## src/rtl/core_alu_seq_pkg.sv

```systemverilog
// Shared ALU defines: func codes, FSM encoding, default XLEN.
// Build option CORE_ALU_MULDIV_EN enables the M-extension unit.
`ifndef ALUFuncW
`define ALUFuncW 5
`endif

package core_alu_seq_pkg;

  localparam int XLEN_DEF = 32;

  localparam logic [`ALUFuncW-1:0] ALUFunc_ADD    = 5'd0;
  localparam logic [`ALUFuncW-1:0] ALUFunc_SUB    = 5'd1;
  localparam logic [`ALUFuncW-1:0] ALUFunc_XOR    = 5'd2;
  localparam logic [`ALUFuncW-1:0] ALUFunc_OR     = 5'd3;
  localparam logic [`ALUFuncW-1:0] ALUFunc_AND    = 5'd4;
  localparam logic [`ALUFuncW-1:0] ALUFunc_SLL    = 5'd5;
  localparam logic [`ALUFuncW-1:0] ALUFunc_SRL    = 5'd6;
  localparam logic [`ALUFuncW-1:0] ALUFunc_SRA    = 5'd7;
  localparam logic [`ALUFuncW-1:0] ALUFunc_SLT    = 5'd8;
  localparam logic [`ALUFuncW-1:0] ALUFunc_SLTU   = 5'd9;
  localparam logic [`ALUFuncW-1:0] ALUFunc_MUL    = 5'd10;
  localparam logic [`ALUFuncW-1:0] ALUFunc_MULH   = 5'd11;
  localparam logic [`ALUFuncW-1:0] ALUFunc_MULHSU = 5'd12;
  localparam logic [`ALUFuncW-1:0] ALUFunc_MULHU  = 5'd13;
  localparam logic [`ALUFuncW-1:0] ALUFunc_DIV    = 5'd14;
  localparam logic [`ALUFuncW-1:0] ALUFunc_DIVU   = 5'd15;
  localparam logic [`ALUFuncW-1:0] ALUFunc_REM    = 5'd16;
  localparam logic [`ALUFuncW-1:0] ALUFunc_REMU   = 5'd17;

  localparam logic [1:0] ST_IDLE = 2'd0;
  localparam logic [1:0] ST_BUSY = 2'd1;
  localparam logic [1:0] ST_DONE = 2'd2;

  function automatic logic is_muldiv(
    input logic [`ALUFuncW-1:0] f
  );
    return (f >= ALUFunc_MUL) &&
           (f <= ALUFunc_REMU);
  endfunction

endpackage

```

## src/rtl/core_alu_muldiv.sv

```systemverilog
// Iterative shift-add multiplier and restoring divider.
// Instantiated only when CORE_ALU_MULDIV_EN is defined.
module core_alu_muldiv
  import core_alu_seq_pkg::*;
#(
  parameter int XLEN = XLEN_DEF
) (
  input  logic                 clk,
  input  logic                 rst_n,
  input  logic                 flush,
  input  logic                 start,
  input  logic [`ALUFuncW-1:0] func,
  input  logic [XLEN-1:0]      a,
  input  logic [XLEN-1:0]      b,
  output logic                 fast,
  output logic [XLEN-1:0]      fast_res,
  output logic                 busy,
  output logic                 done,
  output logic [XLEN-1:0]      res
);

  localparam int CW = $clog2(XLEN + 1);

  logic            run;
  logic [CW-1:0]   cnt;
  logic [2*XLEN-1:0] p;
  logic [XLEN-1:0] md;
  logic            div_q;
  logic            hi;
  logic            rem_sel;
  logic            neg_q;
  logic            neg_r;

  logic            sgn_a, sgn_b, sa, sb;
  logic            div_op, by_zero, ovf;
  logic [XLEN-1:0] mag_a, mag_b;
  logic [XLEN:0]   add_sum, rs, diff;
  logic [2*XLEN-1:0] prod;
  logic [XLEN-1:0] q, r;

  // Operand decode, magnitudes and fast-path detection
  always_comb begin
    sgn_a = (func == ALUFunc_MULH) || (func == ALUFunc_MULHSU) ||
            (func == ALUFunc_DIV) || (func == ALUFunc_REM);
    sgn_b = (func == ALUFunc_MULH) ||
            (func == ALUFunc_DIV) || (func == ALUFunc_REM);
    sa = sgn_a & a[XLEN-1];
    sb = sgn_b & b[XLEN-1];
    mag_a = sa ? -a : a;
    mag_b = sb ? -b : b;
    div_op = (func >= ALUFunc_DIV) && (func <= ALUFunc_REMU);
    by_zero = div_op && (b == '0);
    ovf = ((func == ALUFunc_DIV) || (func == ALUFunc_REM)) &&
          (a == {1'b1, {(XLEN-1){1'b0}}}) && (b == '1);
    fast = by_zero || ovf;
    fast_res = '0;
    if (by_zero)
      fast_res = ((func == ALUFunc_DIV) || (func == ALUFunc_DIVU)) ?
                 '1 : a;
    else if (ovf)
      fast_res = (func == ALUFunc_DIV) ? a : '0;
  end

  // One iteration step and the final sign fixup
  always_comb begin
    add_sum = {1'b0, p[2*XLEN-1:XLEN]} +
              (p[0] ? {1'b0, md} : {(XLEN+1){1'b0}});
    rs = {p[2*XLEN-1:XLEN], p[XLEN-1]};
    diff = rs - {1'b0, md};
    prod = neg_q ? -p : p;
    q = neg_q ? -p[XLEN-1:0] : p[XLEN-1:0];
    r = neg_r ? -p[2*XLEN-1:XLEN] : p[2*XLEN-1:XLEN];
    if (div_q)
      res = rem_sel ? r : q;
    else
      res = hi ? prod[2*XLEN-1:XLEN] : prod[XLEN-1:0];
  end

  assign busy = run;
  assign done = run && (cnt == CW'(XLEN));

  // Operand latch, iteration counter and partial result register
  always_ff @(posedge clk or negedge rst_n) begin
    if (!rst_n) begin
      run     <= 1'b0;
      cnt     <= '0;
      p       <= '0;
      md      <= '0;
      div_q   <= 1'b0;
      hi      <= 1'b0;
      rem_sel <= 1'b0;
      neg_q   <= 1'b0;
      neg_r   <= 1'b0;
    end else if (flush) begin
      run <= 1'b0;
      cnt <= '0;
    end else if (start) begin
      run     <= 1'b1;
      cnt     <= '0;
      p       <= {{XLEN{1'b0}}, div_op ? mag_a : mag_b};
      md      <= div_op ? mag_b : mag_a;
      div_q   <= div_op;
      hi      <= (func != ALUFunc_MUL);
      rem_sel <= (func == ALUFunc_REM) || (func == ALUFunc_REMU);
      neg_q   <= sa ^ sb;
      neg_r   <= sa;
    end else if (done) begin
      run <= 1'b0;
      cnt <= '0;
    end else if (run) begin
      cnt <= cnt + 1'b1;
      if (div_q) begin
        if (!diff[XLEN])
          p <= {diff[XLEN-1:0], p[XLEN-2:0], 1'b1};
        else
          p <= {rs[XLEN-1:0], p[XLEN-2:0], 1'b0};
      end else begin
        p <= {add_sum, p[XLEN-1:1]};
      end
    end
  end

endmodule

```

## src/rtl/core_alu_seq.sv

```systemverilog
// Handshaked RV32I/RV64I ALU with registered result.
// Define CORE_ALU_MULDIV_EN to add the iterative M-extension unit.
module core_alu_seq
  import core_alu_seq_pkg::*;
#(
  parameter int XLEN = XLEN_DEF
) (
  input  logic                 clk,
  input  logic                 rst_n,
  input  logic                 flush_in,
  input  logic                 req_valid_in,
  output logic                 req_ready_out,
  input  logic [`ALUFuncW-1:0] func_in,
  input  logic [XLEN-1:0]      opnum1_in,
  input  logic [XLEN-1:0]      opnum2_in,
  output logic                 resp_valid_out,
  input  logic                 resp_ready_in,
  output logic [XLEN-1:0]      res_out
);

  localparam int SHAMT_W = $clog2(XLEN);

  logic [1:0]         state;
  logic [XLEN-1:0]    res_q;
  logic               accept;
  logic               launch_busy;
  logic [XLEN-1:0]    launch_res;
  logic [XLEN-1:0]    alu_res;
  logic [SHAMT_W-1:0] shamt;

  assign req_ready_out = (state == ST_IDLE) ||
                         ((state == ST_DONE) && resp_ready_in);
  assign resp_valid_out = (state == ST_DONE);
  assign res_out = res_q;
  assign accept = req_valid_in && req_ready_out && !flush_in;

  // Single-cycle RV32I/RV64I datapath
  always_comb begin
    alu_res = '0;
    shamt = opnum2_in[SHAMT_W-1:0];
    unique case (1'b1)
      (func_in == ALUFunc_ADD):  alu_res = opnum1_in + opnum2_in;
      (func_in == ALUFunc_SUB):  alu_res = opnum1_in - opnum2_in;
      (func_in == ALUFunc_XOR):  alu_res = opnum1_in ^ opnum2_in;
      (func_in == ALUFunc_OR):   alu_res = opnum1_in | opnum2_in;
      (func_in == ALUFunc_AND):  alu_res = opnum1_in & opnum2_in;
      (func_in == ALUFunc_SLL):  alu_res = opnum1_in << shamt;
      (func_in == ALUFunc_SRL):  alu_res = opnum1_in >> shamt;
      (func_in == ALUFunc_SRA):
        alu_res = $signed(opnum1_in) >>> shamt;
      (func_in == ALUFunc_SLT):
        alu_res = {{(XLEN-1){1'b0}},
                   $signed(opnum1_in) < $signed(opnum2_in)};
      (func_in == ALUFunc_SLTU):
        alu_res = {{(XLEN-1){1'b0}}, opnum1_in < opnum2_in};
      default: alu_res = '0;
    endcase
  end

`ifdef CORE_ALU_MULDIV_EN
  logic            md_fast;
  logic [XLEN-1:0] md_fast_res;
  logic            md_busy;
  logic            md_done;
  logic [XLEN-1:0] md_res;
  logic            is_m;

  assign is_m = is_muldiv(func_in);
  assign launch_busy = is_m && !md_fast;
  assign launch_res = is_m ? md_fast_res : alu_res;

  core_alu_muldiv #(
    .XLEN(XLEN)
  ) u_muldiv (
    .clk      (clk),
    .rst_n    (rst_n),
    .flush    (flush_in),
    .start    (accept && launch_busy),
    .func     (func_in),
    .a        (opnum1_in),
    .b        (opnum2_in),
    .fast     (md_fast),
    .fast_res (md_fast_res),
    .busy     (md_busy),
    .done     (md_done),
    .res      (md_res)
  );
`else
  assign launch_busy = 1'b0;
  assign launch_res = alu_res;
`endif

  // Handshake FSM and result register
  always_ff @(posedge clk or negedge rst_n) begin
    if (!rst_n) begin
      state <= ST_IDLE;
      res_q <= '0;
    end else if (flush_in) begin
      state <= ST_IDLE;
    end else begin
      case (state)
        ST_IDLE: begin
          if (accept) begin
            state <= launch_busy ? ST_BUSY : ST_DONE;
            if (!launch_busy) res_q <= launch_res;
          end
        end
`ifdef CORE_ALU_MULDIV_EN
        ST_BUSY: begin
          if (md_done) begin
            state <= ST_DONE;
            res_q <= md_res;
          end else if (!md_busy) begin
            state <= ST_IDLE;
          end
        end
`endif
        ST_DONE: begin
          if (resp_ready_in) begin
            if (accept) begin
              state <= launch_busy ? ST_BUSY : ST_DONE;
              if (!launch_busy) res_q <= launch_res;
            end else begin
              state <= ST_IDLE;
            end
          end
        end
        default: state <= ST_IDLE;
      endcase
    end
  end

endmodule

```

## config.mk

```make
export PLATFORM = ihp-sg13g2
export DESIGN_NAME = core_alu_seq
export DESIGN_NICKNAME = d
export VERILOG_FILES = /design/src/rtl/core_alu_seq_pkg.sv /design/src/rtl/core_alu_muldiv.sv /design/src/rtl/core_alu_seq.sv
export SDC_FILE = /design/constraint.sdc
export NUM_CORES = 1
export LEC_CHECK = 0
export BUFFER_PORTS_ARGS = -buffer_cell sg13g2_buf_2
export CAP_MARGIN = 20
export CORE_ASPECT_RATIO = 0.8
export CORE_MARGIN = 25
export CORE_UTILIZATION = 38
export DETAILED_ROUTE_END_ITERATION = 12
export PLACE_DENSITY_LB_ADDON = 0.08
export SETUP_SLACK_MARGIN = 0.15
export SYNTH_ARGS = -nofsm -noshare
export SYNTH_HDL_FRONTEND = slang
export SYNTH_SLANG_ARGS = --single-unit
```

## constraint.sdc

```tcl
create_clock -name clk -period 2.2 [get_ports clk]
set_input_delay 0.11 -clock clk [delete_from_list [all_inputs] [get_ports clk]]
set_output_delay 0.11 -clock clk [all_outputs]
set_load 0.1 [all_outputs]
```

==> Yosys cells after proc, flatten, opt, wreduce, memory -nomap -nowiden <==
Index checks and enable logic that the tools add are counted.
{ "word_totals": {"reg_bits": 34, "in_bits": 74, "out_inout_bits": 34, "wordCells": 45} }
{ "classes": {"add_sub_neg": 2, "n_lt_le_gt_ge": 2, "n_eq_ne": 13, "shift": 3, "muxes": 9, "n_bitwise": 4, "reduce_logical": 10} }
{ "ops": {"columns": ["op", "n"], "rows": [
  ["32-bit case mux with 10 select lines", 1],
  ["32-bit < comparator", 2],
  ["32-bit 2-to-1 mux", 2],
  ["32-bit case mux with 2 select lines", 1],
  ["32-bit adder", 1],
  ["32-bit bitwise AND", 1],
  ["32-bit OR", 1],
  ["32-bit by 5-bit left shift with 32-bit output", 1],
  ["32-bit by 5-bit >> shifter with 32-bit output", 1],
  ["32-bit by 5-bit >>> shifter with 32-bit output", 1],
  ["32-bit subtractor", 1],
  ["32-bit bitwise XOR", 1],
  ["5-bit by 3-bit equality test with 1-bit output, second input constant", 4],
  ["5-bit by 2-bit equality test with 1-bit output, second input constant", 2],
  ["5-bit by 4-bit equality test with 1-bit output, second input constant", 2],
  ["2-bit 2-to-1 mux", 4],
  ["5-bit by 1-bit equality test with 1-bit output, second input constant", 1],
  ["5-bit zero test", 1],
  ["2-bit case mux with 2 select lines", 1],
  ["1-bit logical AND", 3],
  ["3-bit by 2-bit != test with 1-bit output, second input constant", 1],
  ["3-bit != test, second input constant", 1],
  ["3-bit AND reduction", 1],
  ["2-bit equality test, second input constant", 1],
  ["other kinds (7)", 7]
]} }

==> Logic depth before layout (Yosys ltp) <==
Gate-level depths: netlist (run 1).
{ "logic_depth": {"depth_word": 9, "ltp_mapped": 16, "ltp_nobuf": 11} }

==> Worst setup path before layout (run 1) <==
Ideal clock, no wire load.
{ "synth_path": {"kind": "reg2reg", "from": "reg state[1]", "to": "reg res_q[15] (netlist: res_out[15])", "setup_time_ns": 0.129, "arrival_ns": 1.995, "required_ns": 2.071, "path_slack_ns": 0.075, "path_stages_with_launch": 13, "path_buffers": 2, "synth_period_minus_slack_ns": 2.125, "path_cell_list": "dfrbpq_1 -> nand2b_1 -> nand2_1 -> buf_1 -> a21oi_1 -> buf_1 -> o21ai_1 -> a21o_1 -> a221oi_1 -> o21ai_1 -> nor2_1 -> mux2_1 -> nor3_1"} }
{ "synth_between": {"elab_chain_cells": 8, "word_cells_on_any_way": 12, "cone_classes": "2 x eq/ne; 3 x mux; 7 x reduce/logical"} }
{ "synth_rtl": {"columns": ["element", "line_no", "source"], "rows": [
  ["start: declaration", "core_alu_seq.sv:23", "logic [1:0] state;"],
  ["start signal: assignment", "core_alu_seq.sv:104", "state <= launch_busy ? ST_BUSY : ST_DONE;"],
  ["start signal: assignment", "core_alu_seq.sv:121", "state <= launch_busy ? ST_BUSY : ST_DONE;"],
  ["2-bit equality test", "core_alu_seq.sv:32", "((state == ST_DONE) && resp_ready_in);"],
  ["1-bit logical AND", "core_alu_seq.sv:32", null],
  ["1-bit logical OR (*)", "core_alu_seq.sv:31", "assign req_ready_out = (state == ST_IDLE) ||"],
  ["named net req_ready_out", "core_alu_seq.sv:12", "output logic req_ready_out,"],
  ["1-bit logical AND (*) (2 in series)", "core_alu_seq.sv:35", "assign accept = req_valid_in && req_ready_out && !flush_in;"],
  ["32-bit 2-to-1 mux (*)", null, null],
  ["32-bit 2-to-1 mux", null, null],
  ["32-bit case mux with 2 select lines (*)", "core_alu_seq.sv:101", "case (state)"],
  ["end signal: assignment", "core_alu_seq.sv:105", "if (!launch_busy) res_q <= launch_res;"],
  ["end signal: assignment", "core_alu_seq.sv:122", "if (!launch_busy) res_q <= launch_res;"],
  ["end: declaration", "core_alu_seq.sv:24", "logic [XLEN-1:0] res_q;"]
]} }
The timed path passes the listed nets; every way through them passes the cells marked *. The select of a mux whose other input is x is not followed.
A chain may end at the register's enable or synchronous reset.

==> Final worst setup path (run 1) <==
{ "layout_path": {"from": "in opnum1_in[0]", "to": "reg res_q[29] (netlist: res_out[29])"} }
{ "layout_between": {"elab_chain_cells": 5, "word_cells_on_any_way": 9, "cone_classes": "2 x add/sub; 3 x shift; 4 x mux"} }
{ "layout_rtl": {"columns": ["element", "line_no", "source"], "rows": [
  ["start: declaration", "core_alu_seq.sv:14", "input logic [XLEN-1:0] opnum1_in,"],
  ["32-bit subtractor (tied with other cells)", "core_alu_seq.sv:43", "(func_in == ALUFunc_SUB): alu_res = opnum1_in - opnum2_in;"],
  ["32-bit case mux with 10 select lines (*)", "core_alu_seq.sv:41", "unique case (1'b1)"],
  ["32-bit 2-to-1 mux (*)", "core_alu_seq.sv:120", "if (accept) begin"],
  ["32-bit 2-to-1 mux", "core_alu_seq.sv:119", "if (resp_ready_in) begin"],
  ["32-bit case mux with 2 select lines (*)", "core_alu_seq.sv:101", null]
]} }
Mark *: on every way between the ends. The rest lies on a longest branch, timed or not. The select of a mux whose other input is x is not followed.

==> flow_metrics.env, run 1 <==
export IMPL_grt_pass1_vias=12632
export IMPL_design_die_area_um2=70900
export IMPL_drt_iter0_drc=831
export IMPL_cts_hold_buffers=0
export IMPL_ys_types=39
export IMPL_grtUsagemetal4=0.00141
export IMPL_path_clk_slew_ns=0.03
export IMPL_drive_gt1_frac=0.103
export IMPL_cp_start_kind="primary input"
export IMPL_fin_cells=1873
export IMPL_ys_warn_count=1
export IMPL_overflow=0
export IMPL_status="finished, final reports clean"
export IMPL_path_class="primary input to flop"
export IMPL_synth_seq_cells=33
export IMPL_clock_skew_ns=0.00286
export IMPL_clkSinkCount=33
export IMPL_ys_top_cells_by_area="mux2_1 (11%), o21ai_1 (11%), dfrbpq_1 (9.1%)"
export IMPL_drv_fanout=0
export IMPL_io_buffers=107
export IMPL_rsz0062_at_grt="yes"
export IMPL_cts_max_level=3
export IMPL_p_total_mw=3.47
export IMPL_setup_ws_ns=0.156
export IMPL_relSlewSlack=0.839
export IMPL_use_metal3=0.224
export IMPL_cts_tree="done"
export IMPL_coreArea_um2=45500
export IMPL_maxCapViolations=0
export IMPL_dieWidth_um=291
export IMPL_drcViolationCount=0
export IMPL_powerDensity_nw_per_um2=179
export IMPL_vias_per_cell=6.66
export IMPL_synth_ff_type="dfrbpq_1"
export IMPL_grt_pass1_wl_mm=91.8
export IMPL_cp_required_ns=2.26
export IMPL_insertion_delay_ns=0.19
export IMPL_period_minus_slack_ns=2.04
export IMPL_start_util=0.389
export IMPL_vias=12471
export IMPL_synth_top_cell_by_area="mux2_1"
export IMPL_setup_tns_ns=0
export IMPL_cp_max_fo=6
export IMPL_min_from="flush_in"
export IMPL_antenna_found_initial=0
export IMPL_fp_row_count=50
export IMPL_diodes=0
export IMPL_hold_violations=0
export IMPL_seq_area_frac_synth=0.0913
export IMPL_cts_buffers=9
export IMPL_r2r_start="state[1]"
export IMPL_finalCritPeriodShare=0.929
export IMPL_die_y_um=243
export IMPL_dp_hpwl_mm=54.6
export IMPL_synth_nets=1712
export IMPL_peakVddDrop_uv=3450
export IMPL_cts_root_buf="buf_8"
export IMPL_gp_congestion=0.566
export IMPL_p_leak_nw=1680
export IMPL_grt_max_degree=9
export IMPL_finalMaxSlewViolations=0
export IMPL_grtUsagemetal2=0.236
export IMPL_syn_inst=1638
export IMPL_firstDrtPassIters=5
export IMPL_setup_violations=0
export IMPL_drt_wl_total_mm=63.3
export IMPL_avgSynthCellArea_um2=10.8
export IMPL_gr_max_usage_layer="Metal2"
export IMPL_cp_end_kind="flop"
export IMPL_area_growth_pct=9.12
export IMPL_crit_arrival_ns=2.10
export IMPL_track_usage=0.115
export IMPL_final_nets=1942
export IMPL_ant_nets=0
export IMPL_max_clock_freq_mhz=489
export IMPL_yosysTopAreaCellShare=0.114
export IMPL_io_pins=108
export IMPL_crit_start="opnum1_in[0]"
export IMPL_worst_pin_slew_ns=0.405
export IMPL_synth_area_um2=17700
export IMPL_hold_path_class="primary input to flop"
export IMPL_dpl_cell_count=1845
export IMPL_dpl_worst_slack_ns=-0.131
export IMPL_cts_buffer_depth=2
export IMPL_wl_per_cell_um=33.8
export IMPL_hold_ws_ns=0.0504
export IMPL_taps=0
placed cells by master, fill, tap and decap left out, drive strengths merged, types with 47 or more instances in the layout:
master  count
nand2     168
inv        95
a22oi      47
a21oi     149
buf       427
mux2      111
nor2      196
a221oi     63
nor3       53
nand3      47
o21ai     209
cell type report:
type / instances / area, µm²
clock buffers: 9 / 212
multi-input cells: 1318 / 13500
repair buffers: 418 / 3450
inverters: 88 / 494
flip-flops and latches: 33 / 1620
clock inverters: 7 / 38.1
fillers: 3151 / 26200
state kept, by name (all words and copies together), names as in the netlist:
register and flops:
res_out 32, state 1
path summary, 6_finish.rpt:
check                      cells past startpoint          end  slack [ns]
max reg2reg                                   12  res_out[27]        0.57
max in group asynchronous                      3   res_out[3]        1.48
min in group asynchronous                      1  res_out[13]        0.18
min                                            2     state[1]        0.05
max                                           14  res_out[29]        0.16
min reg2reg                                    2  res_out[19]        0.28
logic make-up (layout without fill, tap and decap cells):
group | after synthesis | in the layout | share of synthesized area
AO/OA/AOI/OAI | 500 | 500 | 0.287
XOR/XNOR | 45 | 45 | 0.0369
buffers and inverters | 287 | 522 | 0.148
flip-flops | 33 | 33 | 0.0913
multiplexers | 115 | 115 | 0.122
AND/OR/NAND/NOR | 658 | 658 | 0.314
what timing repair did:
item / in CTS / in global routing
pin swaps: 3 / 25
setup endpoints to repair: 3 / 23
setup buffers: 1 / 11
resized for setup: 1 / 27
synth_stat cells, types with 39 or more instances:
cell / n
a21oi_1: 147
a221oi_1: 63
a22oi_1: 47
buf_1: 113
buf_2: 39
inv_1: 82
mux2_1: 111
nand2_1: 168
nand3_1: 47
nor2_1: 193
nor2b_1: 43
nor3_1: 48
o21ai_1: 209
per-stage QoR:
step	area, µm²	util
final	19300	0.425
after global routing	19300	0.425
after CTS	19100	0.419
after detailed placement	18800	0.413
after global placement	18800	0.413
after floorplan	17700	-
where the power goes:
part | switching (mW) | internal (mW)
Combinational | 1.32 | 0.663
Sequential | 0.0301 | 0.924
Clock | 0.219 | 0.310
critical path: stages:
cell	delay, ns
buf_16	0.06
a21o_1	0.12
buf_1	0.09
a221oi_1	0.22
buf_2	0.17
nand2_1	0.14
a221oi_1	0.24
or3_1	0.20
nand2_2	0.06
a221oi_1	0.19
buf_4	0.17
mux2_1	0.17
a22oi_1	0.09
a22oi_1	0.07
per-layer routing:
metal | vias up | wire [µm]
Metal3 | 429 | 33700
Metal2 | 5866 | 26600
Metal1 | 6155 | -
Metal4 | 21 | 2840
Metal5 | - | 190
Note: power is estimated with default switching activity, not from simulation.
==> run 2, diff against run 1 <==
Settings changed: CTS_BUF_LIST from default to sg13g2_buf_16, SYNTH_HIERARCHICAL from default to 1.
==> run 2 against run 1 <==
Register-to-register slack about the same. First-iteration DRC count up 11%. Via count up 0.20%. Final cell count up 0.27%. Synthesized cell count unchanged. Die area unchanged. Sequential share of layout area down 0.11 points. Clock skew about the same. Largest power group unchanged. Worst hold slack better by 0.015 ns. Fmax up 1.5%. Critical path type unchanged.
==> flow_metrics.env, run 2 <==
export IMPL_peakVddDrop_uv=3940
export IMPL_synth_area_um2=17700
export IMPL_r2r_start="state[1]"
export IMPL_grt_max_degree=9
export IMPL_start_util=0.389
export IMPL_r2r_cells=12
export IMPL_crit_start="opnum1_in[0]"
export IMPL_synth_top_cell_by_area="mux2_1"
export IMPL_drt_iter0_drc=919
export IMPL_min_from="flush_in"
export IMPL_fp_row_count=50
export IMPL_hold_path_class="primary input to flop"
export IMPL_taps=0
export IMPL_status="finished, final reports clean"
export IMPL_cp_required_ns=2.24
export IMPL_powerDensity_nw_per_um2=195
export IMPL_seq_area_frac_synth=0.0913
export IMPL_rsz0062_at_grt="yes"
export IMPL_track_usage=0.116
export IMPL_vias=12496
export IMPL_cp_end_kind="flop"
export IMPL_setup_violations=0
export IMPL_yosysTopAreaCellShare=0.114
export IMPL_synth_seq_cells=33
export IMPL_dpl_cell_count=1845
export IMPL_overflow=0
export IMPL_min_delay_worst_endpoint="state[1]"
export IMPL_cts_buffer_depth=2
export IMPL_ys_types=39
export IMPL_dp_hpwl_mm=54.6
export IMPL_dieWidth_um=291
export IMPL_drive_gt1_frac=0.106
export IMPL_cp_slowest_cell="a221oi_1"
export IMPL_cpMostUsedCell="a221oi_1"
export IMPL_cp_start_kind="primary input"
export IMPL_clock_skew_ns=0.00263
export IMPL_finalCritPeriodShare=0.915
export IMPL_io_buffers=107
export IMPL_path_clk_slew_ns=0.02
export IMPL_avgSynthCellArea_um2=10.8
export IMPL_relSlewSlack=0.840
export IMPL_synth_ff_type="dfrbpq_1"
export IMPL_period_minus_slack_ns=2.01
export IMPL_path_buf_inv=3
export IMPL_drcViolationCount=0
export IMPL_cts_max_level=3
export IMPL_ant_nets=0
export IMPL_finalMaxSlewViolations=0
export IMPL_synthTopCellsByCount="o21ai_1 (209), nor2_1 (193), nand2_1 (168)"
export IMPL_ys_warn_count=3
export IMPL_synth_nets=1712
export IMPL_hold_ws_ns=0.0657
export IMPL_die_y_um=243
export IMPL_p_leak_nw=1670
export IMPL_drt_wl_total_mm=63.5
export IMPL_cts_root_buf="buf_16"
export IMPL_coreArea_um2=45500
export IMPL_final_nets=1947
export IMPL_max_stage_delay_ns=0.26
export IMPL_gp_congestion=0.566
export IMPL_ys_top_cells_by_area="mux2_1 (11%), o21ai_1 (11%), dfrbpq_1 (9.1%)"
export IMPL_path_delay_family="compound AO/OA/AOI/OAI gates"
export IMPL_largest_reg_flops=32
export IMPL_path_class="primary input to flop"
export IMPL_antenna_found_initial=0
export IMPL_cts_hold_buffers=0
export IMPL_maxCapViolations=0
export IMPL_insertion_delay_ns=0.17
export IMPL_fin_cells=1878
export IMPL_vias_per_cell=6.65
export IMPL_drv_fanout=0
export IMPL_syn_inst=1638
export IMPL_hold_violations=0
export IMPL_area_growth_pct=10.6
export IMPL_cts_tree="done"
export IMPL_io_pins=108
export IMPL_layout_common_cells="buf_1 (271), o21ai_1 (209), nor2_1 (193)"
export IMPL_grt_pass1_wl_mm=91.9
export IMPL_holdPathStages=2
export IMPL_cp_max_fo=6
export IMPL_grt_pass1_vias=12606
export IMPL_regToRegSetupSlack_ns=0.56
export IMPL_wl_per_cell_um=33.8
export IMPL_crit_arrival_ns=2.05
export IMPL_max_clock_freq_mhz=497
export IMPL_firstDrtPassIters=5
export IMPL_yosysMostFrequentCell="o21ai_1"
export IMPL_final_common_cell="buf_1"
export IMPL_cp_cell_sequence="buf_16, a21o_1, and2_1, o21ai_1, buf_2, a221oi_1, a221oi_1, or3_1, nand2_2, a221oi_1, buf_4, mux2_1, a22oi_1, a22oi_1"
export IMPL_cts_buffers=9
export IMPL_reg2reg_to="res_out[27]"
export IMPL_clkSinkCount=33
export IMPL_design_die_area_um2=70900
export IMPL_diodes=0
export IMPL_fin_util=0.430
export IMPL_worst_pin_slew_ns=0.400
## run 2: cell families (layout without fill, tap and decap cells)
group                  Yosys count  after routing  share of synthesized area
XOR/XNOR                        45             45                     0.0369
flip-flops                      33             33                     0.0913
AO/OA/AOI/OAI                  500            500                      0.287
AND/OR/NAND/NOR                658            658                      0.314
multiplexers                   115            115                      0.122
buffers and inverters          287            527                      0.148
## run 2: layout make-up
class / instances / area (µm²)
inverters: 88 / 494
clock inverters: 7 / 38.1
multi-input cells: 1318 / 13600
flip-flops and latches: 33 / 1620
clock buffers: 9 / 408
fillers: 3129 / 26000
repair buffers: 423 / 3480
## run 2: what timing repair did
action / 4_1_cts / 5_1_grt
endpoints found under the setup margin: 6 / 24
pin swaps: 3 / 32
setup buffers: 1 / 16
gates resized for setup: 1 / 34
endpoints found under the hold margin: 0 / 0
## run 2: worst max path at each step
stage,to,slack [ns],cells past startpoint
after detailed placement,res_out[29],-0.13,14
after global routing,res_out[29],0.09,14
after global placement,res_out[29],-0.17,14
final,res_out[29],0.19,14
after floorplan,res_out[15],0.29,12
after CTS,res_out[29],0.15,15
## run 2: worst register-to-register path, stage delays in order, from the launching register on
cell and delay, ns:
dfrbpq_2 0.18, nand2b_1 0.08, nand2_1 0.21, a21oi_1 0.17, buf_4 0.18, o21ai_1 0.06
a21oi_1 0.09, o21ai_1 0.06, a221oi_1 0.14, buf_1 0.13, o21ai_1 0.07, a22oi_1 0.10
o21ai_1 0.05
## run 2: through the flow
step                      cell area (µm²)  power, mW  worst slack (ns)  setup TNS, ns
final                               19600       3.81             0.187              0
after CTS                           19300       3.76             0.154              0
after detailed placement            18800       2.88            -0.131         -0.467
after global routing                19600       4.00            0.0938              0
after floorplan                     17700       2.37             0.293              0
after global placement              18800       2.88            -0.169         -0.692
## run 2: power by group
part           switching (mW)  internal (mW)  total (mW)
sequential             0.0302          0.925       0.955
clock                   0.262          0.603       0.867
combinational            1.32          0.665        1.99
## run 2: per-layer routing
layer,wire length (µm),global-route usage,vias to the layer above
Metal3,33700,0.223,438
Metal1,-,-,6165
Metal4,2790,0.000184,26
Metal5,239,0,-
Metal2,26700,0.239,5867
==> run 3, diff against run 2 <==
Settings changed: REMOVE_ABC_BUFFERS from default to 1.
==> run 3 against run 2 <==
Routed wire length rose by 1.2%. Sequential cell count did not move. Highest routed layer unchanged. Final cell count rose by 2.7%. Combinational power rose by 2%.
==> flow_metrics.env, run 3 (same netlist as run 2, synthesis figures left out) <==
export IMPL_r2r_start="state[1]"
export IMPL_drv_fanout=0
export IMPL_setup_violations=0
export IMPL_die_y_um=243
export IMPL_p_sw_frac=0.426
export IMPL_cp_start_kind="primary input"
export IMPL_fin_cells=1928
export IMPL_cts_buffers=9
export IMPL_cp_slowest_cell="a221oi_1"
export IMPL_clkPwrFrac=0.235
export IMPL_insertion_delay_ns=0.17
export IMPL_holdPathStages=2
export IMPL_rsz0062_at_grt="yes"
export IMPL_hold_path_class="primary input to flop"
export IMPL_firstDrtPassIters=5
export IMPL_cts_max_level=3
export IMPL_grt_pass1_vias=12965
export IMPL_drt_iter0_drc=1073
export IMPL_cp_required_ns=2.25
export IMPL_finalCritPeriodShare=0.930
export IMPL_start_util=0.389
export IMPL_drt_wl_total_mm=64.2
export IMPL_min_from="flush_in"
export IMPL_worst_pin_slew_ns=0.524
export IMPL_area_growth_pct=13.5
export IMPL_relSlewSlack=0.791
export IMPL_track_usage=0.118
export IMPL_io_buffers=107
export IMPL_ant_nets=0
export IMPL_powerDensity_nw_per_um2=194
export IMPL_coreArea_um2=45500
export IMPL_dieWidth_um=291
export IMPL_grt_pass1_wl_mm=93.8
export IMPL_layout_common_cells="buf_1 (296), o21ai_1 (209), nor2_1 (191)"
export IMPL_cts_tree="done"
export IMPL_cp_cell_sequence="buf_16, a21o_1, buf_2, a221oi_1, buf_2, nand2_2, buf_8, a221oi_1, buf_2, nor3_2, buf_1, o21ai_1, nand3_1, a221oi_1, mux2_1, nor3_2"
export IMPL_cts_buffer_depth=2
export IMPL_cp_max_fo=4
export IMPL_cts_root_buf="buf_16"
export IMPL_clock_skew_ns=0.00338
export IMPL_p_int_mw=2.23
export IMPL_reg2reg_to="res_out[26]"
export IMPL_regToRegSetupSlack_ns=0.47
export IMPL_taps=0
export IMPL_status="finished, final reports clean"
export IMPL_peakVddDrop_uv=5770
export IMPL_clkSinkCount=33
export IMPL_drcViolationCount=0
export IMPL_hold_violations=0
export IMPL_final_nets=1997
export IMPL_combPwrFrac=0.520
export IMPL_crit_arrival_ns=2.10
export IMPL_maxCapViolations=0
export IMPL_p_seq_frac=0.245
export IMPL_io_pins=108
export IMPL_drive_gt1_frac=0.119
export IMPL_antenna_found_initial=0
export IMPL_fp_row_count=50
export IMPL_max_clock_freq_mhz=489
export IMPL_vias=12830
export IMPL_period_minus_slack_ns=2.05
export IMPL_grt_max_degree=9
export IMPL_vias_per_cell=6.65
export IMPL_path_clk_slew_ns=0.02
export IMPL_p_leak_nw=1640
export IMPL_diodes=0
export IMPL_largest_reg_flops=32
export IMPL_dpl_cell_count=1894
export IMPL_cp_end_kind="flop"
export IMPL_r2r_cells=11
export IMPL_max_stage_delay_ns=0.22
export IMPL_finalMaxSlewViolations=0
export IMPL_wl_per_cell_um=33.3
export IMPL_switchingPower_mw=1.66
export IMPL_min_delay_worst_endpoint="state[1]"
export IMPL_gp_congestion=0.633
export IMPL_overflow=0
export IMPL_setup_tns_ns=0
export IMPL_path_class="primary input to flop"
export IMPL_design_die_area_um2=70900
export IMPL_final_common_cell="buf_1"
export IMPL_dp_hpwl_mm=54.6
export IMPL_fin_util=0.442
## run 3: per-layer routing
layer   GRT usage  wire length (µm)  vias up  part of all wire
Metal1          -                 -     6280                 -
Metal4    0.00221              3240       45             0.050
Metal2      0.248             27400     6053              0.43
Metal3      0.220             32800      452              0.51
Metal5    0.00203               758        -             0.012
## run 3: worst max-delay path by stage
stage	startpoint	end	cells after the start
2_1_floorplan	state[1]	res_out[15]	10
5_1_grt	opnum1_in[2]	res_out[26]	17
6_report	opnum1_in[0]	res_out[26]	16
3_3_place_gp	opnum2_in[1]	res_out[18]	12
4_1_cts	opnum2_in[1]	res_out[18]	12
3_5_place_dp	opnum2_in[0]	res_out[15]	16
## run 3: critical path, delay by kind of cell
family	cells	cell delay (ns)
AND/OR/NAND/NOR	4	0.33
buffers and inverters	6	0.60
AO/OA/AOI/OAI	5	0.85
multiplexers	1	0.21
## run 3: power groups by stage
stage / Sequential [mW] / Combinational, mW / Clock, mW
after floorplan: 1.29 / 0.859 / 0
after global placement: 0.962 / 1.94 / 0
after detailed placement: 0.961 / 1.94 / 0
after CTS: 0.956 / 1.95 / 0.941
after global routing: 0.963 / 2.17 / 0.975
final: 0.955 / 2.03 / 0.915
## run 3: per-stage QoR
stage	hold WS, ns	area [µm²]	power [mW]	worst slack [ns]
2_1_floorplan	0.163	15600	2.15	-0.577
3_3_place_gp	0.235	19200	2.90	-0.112
3_5_place_dp	0.236	19200	2.90	-0.148
4_1_cts	0.00771	19700	3.84	0.151
5_1_grt	0.0135	20100	4.11	0.0750
6_report	0.0547	20100	3.90	0.153
## run 3: final cells by class
cell class / instances / area (µm²)
Clock inverter: 7 / 38.1
Fill cell: 3115 / 25400
Multi-Input combinational cell: 1318 / 13600
Inverter: 88 / 494
Clock buffer: 9 / 408
Sequential cell: 33 / 1620
Timing Repair Buffer: 473 / 4000
## run 3: what timing repair did
item / CTS / global route
setup buffers: 0 / 18
endpoints found under the hold margin: 0 / 0
pin swaps: 2 / 41
hold buffers: 0 / 0
gates resized for setup: 6 / 60
endpoints found under the setup margin: 12 / 30
